### config.mk
export PLATFORM = asap7
export DESIGN_NAME = addr_bus_6801_flat
export DESIGN_NICKNAME = d
export VERILOG_FILES = /design/src/rtl/addr_bus_6801_pkg.sv /design/src/rtl/addr_bus_6801_if.sv /design/src/rtl/addr_bus_6801.sv /design/src/flat_wrapper.sv
export SDC_FILE = /design/constraint.sdc
export NUM_CORES = 1
export LEC_CHECK = 0
export BUFFER_PORTS_ARGS = -buffer_cell BUFx4_ASAP7_75t_R
export CORE_MARGIN = 1.2
export CORE_UTILIZATION = 50
export CORNER = WC
export CTS_CLUSTER_SIZE = 8
export DETAILED_ROUTE_END_ITERATION = 16
export PLACE_DENSITY = 0.88
export SYNTH_ARGS = -nofsm -noshare
export SYNTH_HDL_FRONTEND = slang
export SYNTH_SLANG_ARGS = --single-unit
### constraint.sdc
# times in ps, capacitances in fF
create_clock -name clk -period 707 [get_ports clk]
set_input_delay 35.35 -clock clk [delete_from_list [all_inputs] [get_ports clk]]
set_output_delay 35.35 -clock clk [all_outputs]
set_load 3 [all_outputs]
### src/rtl/addr_bus_6801_pkg.sv
// Shared 6801 core types: EA-unit control, bus-address control and bus FSM state.
// Pure declarations; no logic.
package addr_bus_6801_pkg;

    typedef enum logic [2:0] {
        reset_ea,
        load_ea,
        add_ea,
        fetch_first_ea,
        fetch_next_ea
    } ea_type;

    typedef enum logic [2:0] {
        idle_ad,
        fetch_ad,
        read_ad,
        write_ad,
        push_ad,
        pull_ad,
        int_hi_ad,
        int_lo_ad
    } addr_type;

    typedef enum logic {
        IDLE,
        WAIT
    } bus_state_t;

    localparam logic [15:0] VEC_BASE = 16'hFFF0;

endpackage

### src/rtl/addr_bus_6801_if.sv
// Core-to-bus-stage signal bundle: address sources and control in, bus and stall out.
// master = sequencer/datapath/memory side, slave = bus-cycle stage.
interface addr_bus_6801_if;
    import addr_bus_6801_pkg::*;

    addr_type    addr_ctrl;
    logic [15:0] pc;
    logic [15:0] ea;
    logic [15:0] sp;
    logic [2:0]  iv;
    logic [7:0]  dout;
    logic        mem_ready;
    logic [7:0]  mem_rdata;
    logic [15:0] addr;
    logic        vma;
    logic        rw;
    logic [7:0]  wdata;
    logic [7:0]  data_in;
    logic        hold;
    logic        bus_err;

    modport master (
        output addr_ctrl, pc, ea, sp, iv, dout, mem_ready, mem_rdata,
        input  addr, vma, rw, wdata, data_in, hold, bus_err
    );

    modport slave (
        input  addr_ctrl, pc, ea, sp, iv, dout, mem_ready, mem_rdata,
        output addr, vma, rw, wdata, data_in, hold, bus_err
    );

endinterface

### src/rtl/addr_bus_6801.sv
// Bus-cycle stage: address mux, vma/rw/wdata drive and wait-state insertion for slow memory.
// Fast access 1 cycle, slow 1+SLOW_WAIT or more; hold stalls the core until mem_ready or timeout.
module addr_bus_6801
    import addr_bus_6801_pkg::*;
#(
    parameter logic [7:0] SLOW_PAGE = 8'hBF,
    parameter int         SLOW_WAIT = 2,
    parameter int         TIMEOUT   = 255
) (
    input  logic              clk,
    input  logic              rst,
    addr_bus_6801_if.slave    bus
);

    localparam int         TW       = (TIMEOUT > 2) ? $clog2(TIMEOUT) : 1;
    // The start cycle in IDLE already counts as the first slow wait cycle.
    localparam logic [3:0] CNT_LOAD = (SLOW_WAIT > 0) ? 4'(SLOW_WAIT - 1) : 4'd0;

    bus_state_t  state_q, state_d;
    logic [15:0] addr_q;
    logic        rw_q;
    logic [7:0]  wdata_q;
    logic [7:0]  data_q;
    logic [3:0]  cnt_q, cnt_d;
    logic [TW-1:0] tout_q, tout_d;

    logic [15:0] mux_addr;
    logic        mux_rw;
    logic        mux_vma;
    logic        slow;
    logic        tout_last;
    logic        latch;
    logic        cap_rd;
    logic        cap_ff;

    always_comb begin
        mux_addr = 16'hFFFF;
        mux_rw   = 1'b1;
        mux_vma  = 1'b1;
        case (bus.addr_ctrl)
            idle_ad:   mux_vma  = 1'b0;
            fetch_ad:  mux_addr = bus.pc;
            read_ad:   mux_addr = bus.ea;
            write_ad: begin
                mux_addr = bus.ea;
                mux_rw   = 1'b0;
            end
            push_ad: begin
                mux_addr = bus.sp;
                mux_rw   = 1'b0;
            end
            pull_ad:   mux_addr = bus.sp + 16'd1;
            int_hi_ad: mux_addr = VEC_BASE | {12'h000, bus.iv, 1'b0};
            int_lo_ad: mux_addr = VEC_BASE | {12'h000, bus.iv, 1'b1};
            default:   mux_vma  = 1'b0;
        endcase
    end

    assign slow      = mux_vma && (mux_addr[15:8] == SLOW_PAGE) && (SLOW_WAIT > 0);
    assign tout_last = (int'(tout_q) + 1) >= (TIMEOUT - 1);

    always_comb begin
        state_d     = state_q;
        cnt_d       = cnt_q;
        tout_d      = tout_q;
        latch       = 1'b0;
        cap_rd      = 1'b0;
        cap_ff      = 1'b0;
        bus.addr    = mux_addr;
        bus.vma     = mux_vma;
        bus.rw      = mux_rw;
        bus.wdata   = bus.dout;
        bus.data_in = data_q;
        bus.hold    = 1'b0;
        bus.bus_err = 1'b0;

        case (state_q)
            IDLE: begin
                if (mux_vma) begin
                    if (!slow && bus.mem_ready) begin
                        if (mux_rw) begin
                            bus.data_in = bus.mem_rdata;
                            cap_rd      = 1'b1;
                        end
                    end else begin
                        bus.hold = 1'b1;
                        latch    = 1'b1;
                        cnt_d    = slow ? CNT_LOAD : 4'd0;
                        tout_d   = '0;
                        state_d  = WAIT;
                    end
                end
            end
            WAIT: begin
                bus.addr  = addr_q;
                bus.vma   = 1'b1;
                bus.rw    = rw_q;
                bus.wdata = wdata_q;
                if (cnt_q != 4'd0) begin
                    cnt_d    = cnt_q - 4'd1;
                    bus.hold = 1'b1;
                end else if (bus.mem_ready) begin
                    if (rw_q) begin
                        bus.data_in = bus.mem_rdata;
                        cap_rd      = 1'b1;
                    end
                    state_d = IDLE;
                end else if (tout_last) begin
                    // Forced completion: reads return FF, writes are simply dropped.
                    bus.bus_err = 1'b1;
                    if (rw_q) begin
                        bus.data_in = 8'hFF;
                        cap_ff      = 1'b1;
                    end
                    state_d = IDLE;
                end else begin
                    tout_d   = tout_q + TW'(1);
                    bus.hold = 1'b1;
                end
            end
            default: state_d = IDLE;
        endcase

        if (rst) begin
            bus.addr    = 16'hFFFE;
            bus.vma     = 1'b0;
            bus.rw      = 1'b1;
            bus.hold    = 1'b0;
            bus.bus_err = 1'b0;
        end
    end

    always_ff @(posedge clk) begin
        if (rst) begin
            state_q <= IDLE;
            cnt_q   <= 4'd0;
            tout_q  <= '0;
            data_q  <= 8'h00;
            addr_q  <= 16'h0000;
            rw_q    <= 1'b1;
            wdata_q <= 8'h00;
        end else begin
            state_q <= state_d;
            cnt_q   <= cnt_d;
            tout_q  <= tout_d;
            if (latch) begin
                addr_q  <= mux_addr;
                rw_q    <= mux_rw;
                wdata_q <= bus.dout;
            end
            if (cap_rd) begin
                data_q <= bus.mem_rdata;
            end else if (cap_ff) begin
                data_q <= 8'hFF;
            end
        end
    end

endmodule
### src/flat_wrapper.sv
// flat-port wrapper written by rule: the top's interface ports become plain ports
module addr_bus_6801_flat import addr_bus_6801_pkg::*;
#(
    parameter logic [7:0] SLOW_PAGE = 8'hBF,
    parameter int         SLOW_WAIT = 2,
    parameter int         TIMEOUT   = 255
)
  (clk, rst, bus_addr_ctrl, bus_pc, bus_ea, bus_sp, bus_iv, bus_dout, bus_mem_ready, bus_mem_rdata, bus_addr, bus_vma, bus_rw, bus_wdata, bus_data_in, bus_hold, bus_bus_err);
  addr_bus_6801_if bus_i ();
  input  logic clk;
  input  logic rst;
  input wire logic [$bits(bus_i.addr_ctrl)-1:0] bus_addr_ctrl;
  input wire logic [$bits(bus_i.pc)-1:0] bus_pc;
  input wire logic [$bits(bus_i.ea)-1:0] bus_ea;
  input wire logic [$bits(bus_i.sp)-1:0] bus_sp;
  input wire logic [$bits(bus_i.iv)-1:0] bus_iv;
  input wire logic [$bits(bus_i.dout)-1:0] bus_dout;
  input wire logic [$bits(bus_i.mem_ready)-1:0] bus_mem_ready;
  input wire logic [$bits(bus_i.mem_rdata)-1:0] bus_mem_rdata;
  output wire logic [$bits(bus_i.addr)-1:0] bus_addr;
  output wire logic [$bits(bus_i.vma)-1:0] bus_vma;
  output wire logic [$bits(bus_i.rw)-1:0] bus_rw;
  output wire logic [$bits(bus_i.wdata)-1:0] bus_wdata;
  output wire logic [$bits(bus_i.data_in)-1:0] bus_data_in;
  output wire logic [$bits(bus_i.hold)-1:0] bus_hold;
  output wire logic [$bits(bus_i.bus_err)-1:0] bus_bus_err;
  assign bus_i.addr_ctrl = bus_addr_ctrl;
  assign bus_i.pc = bus_pc;
  assign bus_i.ea = bus_ea;
  assign bus_i.sp = bus_sp;
  assign bus_i.iv = bus_iv;
  assign bus_i.dout = bus_dout;
  assign bus_i.mem_ready = bus_mem_ready;
  assign bus_i.mem_rdata = bus_mem_rdata;
  assign bus_addr = bus_i.addr;
  assign bus_vma = bus_i.vma;
  assign bus_rw = bus_i.rw;
  assign bus_wdata = bus_i.wdata;
  assign bus_data_in = bus_i.data_in;
  assign bus_hold = bus_i.hold;
  assign bus_bus_err = bus_i.bus_err;
  addr_bus_6801 #(.SLOW_PAGE(SLOW_PAGE), .SLOW_WAIT(SLOW_WAIT), .TIMEOUT(TIMEOUT)) u_core (.clk(clk), .rst(rst), .bus(bus_i));
endmodule
; ---- Word level (Yosys, flattened, before mapping)
; Cells that the tools add are included.
[word_totals]
mem_bits_ro = 0
out_inout_bits = 36
regBits = 46
ramBits = 0
latchBits = 0
word_cells = 92
memories = 0
[classes]
n_eq_ne = 14
reduce_logical = 10
n_addsub = 4
bitwise_logic = 1
shifts = 0
n_div = 0
mux = 55
multipliers = 0
n_lt_le_gt_ge = 1
[op_table]
columns = cell, count
row1 = $mux 8, 16
row2 = $pmux 16 s6, 1
row3 = $ge 32x9->1 const B, 1
row4 = $mux 16, 2
row5 = $pmux 8 s2, 2
row6 = $mux 1, 28
row7 = $add 16x1->16 const B, 1
row8 = $eq 3x3->1 const B, 4
row9 = $mux 4, 3
row10 = $ne 2x2->1 const B, 6
row11 = $add 8x1->9 const B, 1
row12 = $add 8x1->8 const B, 1
row13 = $eq 8x8->1 const B, 1
row14 = $pmux 4 s2, 1
row15 = $eq 3x2->1 const B, 2
row16 = $reduce_and 5->1, 1
row17 = $pmux 1 s2, 2
row18 = $reduce_bool 4->1, 1
row19 = $reduce_or 2->1, 2
row20 = $sub 4x1->4 const B, 1
row21 = $eq 3x1->1 const B, 1
row22 = $logic_not 3->1, 1
row23 = $reduce_and 3->1, 1
row24 = $logic_and 1x1->1, 2
row25 = other kinds (3), 3

; ---- Longest topological paths before layout
; Gate-level depths: netlist of run 1.
[logic_depth]
ltp_word = 11
ltp_mapped = 12

; ---- Worst setup path before layout of run 1
; OpenSTA, ideal clock, no wires.
[synth_path]
kind = input to output
start = input bus_sp[0]
end = output bus_hold
t_required_ps = 671.6
path_slack_ps = 108.6
stages = 11
t_arrival_ps = 563.1
cell_sequence = BUFx3 > AND4x2 > AND5x2 > XNOR2x2 > OA211x2 > OR4x1 > OAI21x1 > NAND3x1 > BUFx3 > BUFx4f > AOI21x1
[synth_between]
elab_chain_cells = 10
[synth_rtl]
columns = item, line_no
row1 = start: declaration, flat_wrapper.sv:15  ; input wire logic [$bits(bus_i.sp)-1:0] bus_sp;
row2 = $add 16x1->16, addr_bus_6801.sv:52  ; pull_ad: mux_addr = bus.sp + 16'd1;
row3 = $pmux 16 s6, addr_bus_6801.sv:40  ; case (bus.addr_ctrl)
row4 = $eq 8x8->1, addr_bus_6801.sv:59  ; assign slow = mux_vma && (mux_addr[15:8] == SLOW_PAGE) && (SLOW_WAIT > 0);
row5 = $logic_and 1x1->1, addr_bus_6801.sv:59
row6 = $logic_not 1->1, addr_bus_6801.sv:80  ; if (!slow && bus.mem_ready) begin
row7 = $logic_and 1x1->1, addr_bus_6801.sv:80
row8 = $mux 1, addr_bus_6801.sv:80
row9 = $mux 1, addr_bus_6801.sv:79  ; if (mux_vma) begin
row10 = $pmux 1 s2, addr_bus_6801.sv:77  ; case (state_q)
row11 = $mux 1, --
row12 = end: declaration, flat_wrapper.sv:25  ; output wire logic [$bits(bus_i.hold)-1:0] bus_hold;
; No other way between the ends.

; ---- Worst setup path in the final report of run 1
[layout_path]
start = input bus_sp[5]
end = output bus_data_in[4]
[layout_between]
elab_chain_cells = 9
[layout_rtl]
columns = item, line_no
row1 = $add 16x1->16, addr_bus_6801.sv:52
row2 = $pmux 16 s6, addr_bus_6801.sv:40
row3 = $eq 8x8->1, addr_bus_6801.sv:59
row4 = $logic_and 1x1->1, addr_bus_6801.sv:59
row5 = $logic_not 1->1, addr_bus_6801.sv:80
row6 = $logic_and 1x1->1, addr_bus_6801.sv:80
row7 = $mux 8, addr_bus_6801.sv:80
row8 = $mux 8, addr_bus_6801.sv:79
row9 = $pmux 8 s2, addr_bus_6801.sv:77
row10 = end: declaration, flat_wrapper.sv:24  ; output wire logic [$bits(bus_i.data_in)-1:0] bus_data_in;
; No other way between the ends.

==> impl_metrics.toml, run 1 <==
[clocking]
worstSkewPairLatency_ps = 83
htree_levels = 2
tritoncts = "done"
cts_hold_buffers = 0
cts_resized = 0
cts_made_buffers = 5
cts_root_buf = "BUFx4"
clockBufferDepth = 2
clk_pin_slew_ps = 39
clkSinkCount = 46
postCtsSetupBuffers = 0

[grt]
grt_pass1_wl_mm = 2.19
grt_overflow_total = 0
grt_pass1_vias = 4707
grt_max_degree = 59
gr-usage-all-layers_pct = 9.05

[finish]
mostFrequentLayoutCell = "BUFx4"
layout_common_cells = "BUFx4, AO21x1, DFFHQNx1"
layout.nets = 654
drive_gt1_share_pct = 40.2
area_growth_pct = 19.7
antenna_cells = 0

[synth]
synth.yosys.seq_area_share_pct = 22.9
yosysWarnings = 1
postSynthCellCount = 501
syn_nets = 574
synthFlopType = "DFFHQNx1"
syn_area_per_cell_um2 = 0.117
synth_seq_cells = 46
yosys.cell_types.count = 39
synth_top_cell_area_share_pct = 22.9
synth_top_cell_by_area = "DFFHQNx1"
async_flop_share_pct = 0
synth_area_um2 = 58.6
synth_area_leaders = "DFFHQNx1, AO21x1, NAND2x1, BUFx2, AND2x2"

[place]
dp_hpwl_mm = 1.04
preCtsSetupSlack_ps = 37.6
place_congestion = 0.556
portBuffers = 108

[outcome]
status = "completed"

[floorplanning]
die_width_um = 13.2
num_rows = 39
start_util_pct = 51.8
coreArea_um2 = 113
die_y_um = 13.2
dieArea_um2 = 175
io_pins = 109

[power_and_ir_drop]
p_leak_nw = 825
max-vdd-ir-drop_v = 0.00148
power_density_nw_per_um2 = 2530

[setup_path]
cp-end-kind = "output port"
path_cells = "BUFx4 > AND3x1 > AND5x2 > XNOR2x2 > OA211x2 > OR4x1 > OAI21x1 > OAI21x1 > AOI22x1 > BUFx4"
cp_max_fo = 9
worstReg2RegStart = "u_core.tout_q[2]$_SDFFE_PP0P_"
path_class = "primary input to output port"
critPathLaunchType = "primary input"
critical_path.startpoint = "bus_sp[5]"
regToRegSetupSlack_ps = 170
cp.arrival_ps = 632
critPathMaxStageDelay_ps = 82
critPathSlowestCell = "AND5x2"
regToRegEndpoint = "u_core.data_q[1]$_SDFFE_PP0P_"
reg2reg_depth = 7
cp.required_ps = 672

[flow_run]
max_cap_violations = 0

[sta]
rsz0062_at_grt = "no"
skew_ps = 5.93
setup_tns_ps = 0
period_needed_ps = 667
worst_slack_ps = 39.8
tightest_slew_ps = 241
hold_viol_final = 0
slew_viol_final = 0
timing.fmax_mhz = 1500
maxSlewHeadroom_pct = 24.7
period_share_pct = 94.4
setup_viol = 0

[route]
wl_per_cell_um = 2.00
drc = 0
drtIter0Drc = 164
wirelength_mm = 1.32
viasPerCell = 7.49
via_count = 4942
drtAntennaViolNets = 0
firstDrtPassIters = 4

[worst_hold_path]
worstHoldStart = "bus_mem_rdata[0]"
hold_path_class = "primary input to flop"
hold_end = "u_core.data_q[0]$_SDFFE_PP0P_"
hold_depth = 3
-- power breakdown --
part | internal [mW] | switching [mW]
combinational | 0.0380 | 0.0362
sequential | 0.0660 | 0.00293
clock | 0.0140 | 0.0196
-- critical path: cells and delay by family --
kind,cells,cell delay (ps)
simple gates,3,223
compound gates,4,226
buf+inv,2,84
xor+xnor,1,57
-- per-stage QoR --
step                      power [mW]  hold slack, ps  utilization, %  cells  area (um^2)
after global routing           0.183            10.4            62.0    660         70.1
after detailed placement       0.147            83.6            61.2    652         69.3
after global placement         0.146            83.2            61.2    652         69.3
after CTS                      0.178            10.4            62.0    660         70.1
after floorplan                0.124            59.7               -    501         58.6
final                          0.178            12.7            62.0    660         70.1
-- worst max-delay path by stage --
stage,end,slack [ps],depth (start not counted)
final,bus_data_in[4],40,10
after global routing,bus_data_in[0],23,7
after CTS,bus_data_in[0],43,7
after detailed placement,u_core.data_q[0]$_SDFFE_PP0P_,38,10
after global placement,u_core.wdata_q[7]$_SDFFE_PP0P_,49,10
after floorplan,bus_hold,109,11
-- synthesized netlist by cell type (2+ instances only) --
library cell	count
NOR2x1	24
AOI21x1	14
AND5x1	11
AND2x2	34
DFFHQNx1	46
XOR2x2	2
AO221x1	5
OAI22x1	4
OR2x2	5
INVx1	34
NAND2x1	42
AND4x1	21
BUFx3	6
AO21x2	5
BUFx2	42
AO22x1	7
XNOR2x2	6
NAND3x1	3
OA31x2	2
AOI22x1	9
OAI21x1	9
AND3x1	24
OA211x2	17
AND5x2	2
AO21x1	51
OR4x1	6
OA22x2	3
AOI211x1	16
AOI221x1	3
OA21x2	21
OR3x1	19
-- flip-flops by register name, indices dropped and copies added (netlist names) --
name,count
u_core.addr_q,16
u_core.data_q,8
u_core.tout_q,8
u_core.wdata_q,8
u_core.cnt_q,4
u_core.rw_q,1
u_core.state_q,1
-- layer usage --
| layer | GRT usage (%) | share of wire (%) | wire [um] |
|---|---|---|---|
| M2 | 20.1 | 35 | 468 |
| M3 | 17.9 | 48 | 640 |
| M4 | 3.61 | 13 | 168 |
| M5 | 2.45 | 3.4 | 45 |
| M6 | 0 | 0 | 0 |
| M7 | 0 | 0 | 0 |
-- cells by family (layout without fill, tap and decap cells) --
family                    count (synthesis)  in the layout  synth area share [%]
and+or+nand+nor                         194            194                  31.5
AOI/OAI and AO/OA                       170            170                  34.6
buffers and inverters                    83            164                  8.86
DFF                                      46             46                  22.9
xor gates and xnor gates                  8              8                  2.19
-- layout make-up --
type                            count  area [um^2]
Clock buffer                        7        0.700
Clock inverter                      1        0.117
Fill cell                         609         43.1
Inverter                           34         1.52
Multi-Input combinational cell    372         40.0
Sequential cell                    46         13.4
Tap cell                           78         2.27
Timing Repair Buffer              122         12.1
(Power assumes the default switching activity.)
==> inputs of run 2 (changes only) <==
CORE_UTILIZATION = 35   (was 50)
PLACE_DENSITY = 0.69   (was 0.88)
SKIP_LAST_GASP = 1   (was default)
==> impl_metrics.toml, run 2 (synthesized netlist as in run 1, its figures left out) <==
[outcome]
status = "completed"

[clocking]
cts_made_buffers = 5
postCtsSetupBuffers = 0
worstSkewPairLatency_ps = 83
tritoncts = "done"
htree_levels = 2
cts_hold_buffers = 0
clkSinkCount = 46
clk_pin_slew_ps = 40
cts_root_buf = "BUFx4"
cts_resized = 0
clockBufferDepth = 2

[worst_hold_path]
hold_end = "u_core.data_q[0]$_SDFFE_PP0P_"
worstHoldStart = "bus_mem_rdata[0]"
hold_path_class = "primary input to flop"
hold_depth = 3

[finish]
largest_reg_flops = 16
antenna_cells = 0
drive_gt1_share_pct = 40.4
layout.nets = 656
top_register = "u_core.addr_q"
multi_input_area_um2 = 40.0
layout_common_cells = "BUFx4, AO21x1, DFFHQNx1"
nFillCells = 825
register_area_um2 = 13.4
area_growth_pct = 21.3
mostFrequentLayoutCell = "BUFx4"

[sta]
setup_tns_ps = 0
timing.fmax_mhz = 1510
maxSlewHeadroom_pct = 20.8
hold_viol_final = 0
rsz0062_at_grt = "no"
tightest_slew_ps = 253
period_needed_ps = 661
slew_viol_final = 0
period_share_pct = 93.6
skew_ps = 6.98
setup_viol = 0

[route]
firstDrtPassIters = 4
drtAntennaViolNets = 0
viasPerCell = 7.36
via_count = 4989
wirelength_mm = 1.43
route.m3.wl_um = 656
wl_m4_um = 166
m2_length_um = 573
top_layer_used = "M5"
drtIter0Drc = 132
wl_per_cell_um = 2.10
drc = 0

[setup_path]
path_class = "flop to output port"
worstReg2RegStart = "u_core.tout_q[2]$_SDFFE_PP0P_"
critPathLaunchType = "flop"
cp_max_fo = 15
cp-end-kind = "output port"
regToRegSetupSlack_ps = 178
cp.required_ps = 672
cp.arrival_ps = 626
regToRegEndpoint = "u_core.data_q[1]$_SDFFE_PP0P_"
reg2reg_depth = 7

[floorplanning]
num_rows = 47
die_y_um = 15.3
start_util_pct = 35.9
io_pins = 109
coreArea_um2 = 163
die_width_um = 15.3
dieArea_um2 = 235

[grt]
grt_pass1_vias = 4575
grt_max_degree = 59
gr-usage-all-layers_pct = 7.32
grt_overflow_total = 0
grt_pass1_wl_mm = 2.29

[power_and_ir_drop]
p_leak_nw = 836
power_mw = 0.187
power_density_nw_per_um2 = 2630
max-vdd-ir-drop_v = 0.00130

[place]
dp_hpwl_mm = 1.10
portBuffers = 108
place_congestion = 0.543

[flow_run]
max_cap_violations = 0
-- run 2: worst max-delay path, cell delays in order, from the launching register on --
cell      delay [ps]
DFFHQNx1         105
OR3x1             65
OR4x1             67
OR4x1             65
OR3x1            108
AND3x1            59
AOI22x1           23
BUFx4             51
-- run 2: metrics by stage --
step           setup slack (ps)  util, %  hold slack [ps]  std cells  cell area, um^2
2_1_floorplan               109        -             59.7        501             58.6
3_3_place_gp               27.1     42.9             83.4        670             70.0
3_5_place_dp               21.9     42.9             83.4        670             70.0
4_1_cts                    44.4     43.6             10.5        678             71.1
5_1_grt                    23.0     43.6             11.6        678             71.1
6_report                   45.5     43.6             10.9        678             71.1
-- run 2: cell type report --
| class | count | share of cell area, % |
|---|---|---|
| repair buffers | 124 | 17.3 |
| flip-flops and latches | 46 | 18.9 |
| multi-input cells | 372 | 56.3 |
| inverters | 34 | 2.13 |
| clock buffers | 8 | 1.54 |
| well taps | 94 | 3.86 |
-- run 2: routing by layer --
metal / GRT usage [%] / up-vias
M1: - / 1981
M2: 17.8 / 2645
M3: 13.7 / 309
M4: 2.83 / 54
M5: 1.29 / 0
M6: 0 / 0
M7: 0 / -
-- run 2: where the power goes --
group / switching [mW] / internal [mW] / leakage, nW / total, mW
clock network: 0.0191 / 0.0232 / 20.0 / 0.0423
logic: 0.0366 / 0.0381 / 691 / 0.0754
registers: 0.00296 / 0.0660 / 125 / 0.0691
-- run 2: how the worst max path moves through the flow --
| stage | depth (start not counted) | startpoint | endpoint | slack (ps) |
|---|---|---|---|---|
| global route | 7 | u_core.tout_q[2]$_SDFFE_PP0P_ | bus_data_in[0] | 23 |
| detailed placement | 11 | bus_sp[0] | u_core.cnt_q[3]$_SDFFE_PP0P_ | 22 |
| floorplan | 11 | bus_sp[0] | bus_hold | 109 |
| global placement | 11 | bus_sp[0] | u_core.cnt_q[3]$_SDFFE_PP0P_ | 27 |
| finish | 7 | u_core.tout_q[2]$_SDFFE_PP0P_ | bus_data_in[0] | 46 |
| CTS | 7 | u_core.tout_q[2]$_SDFFE_PP0P_ | bus_data_in[0] | 44 |
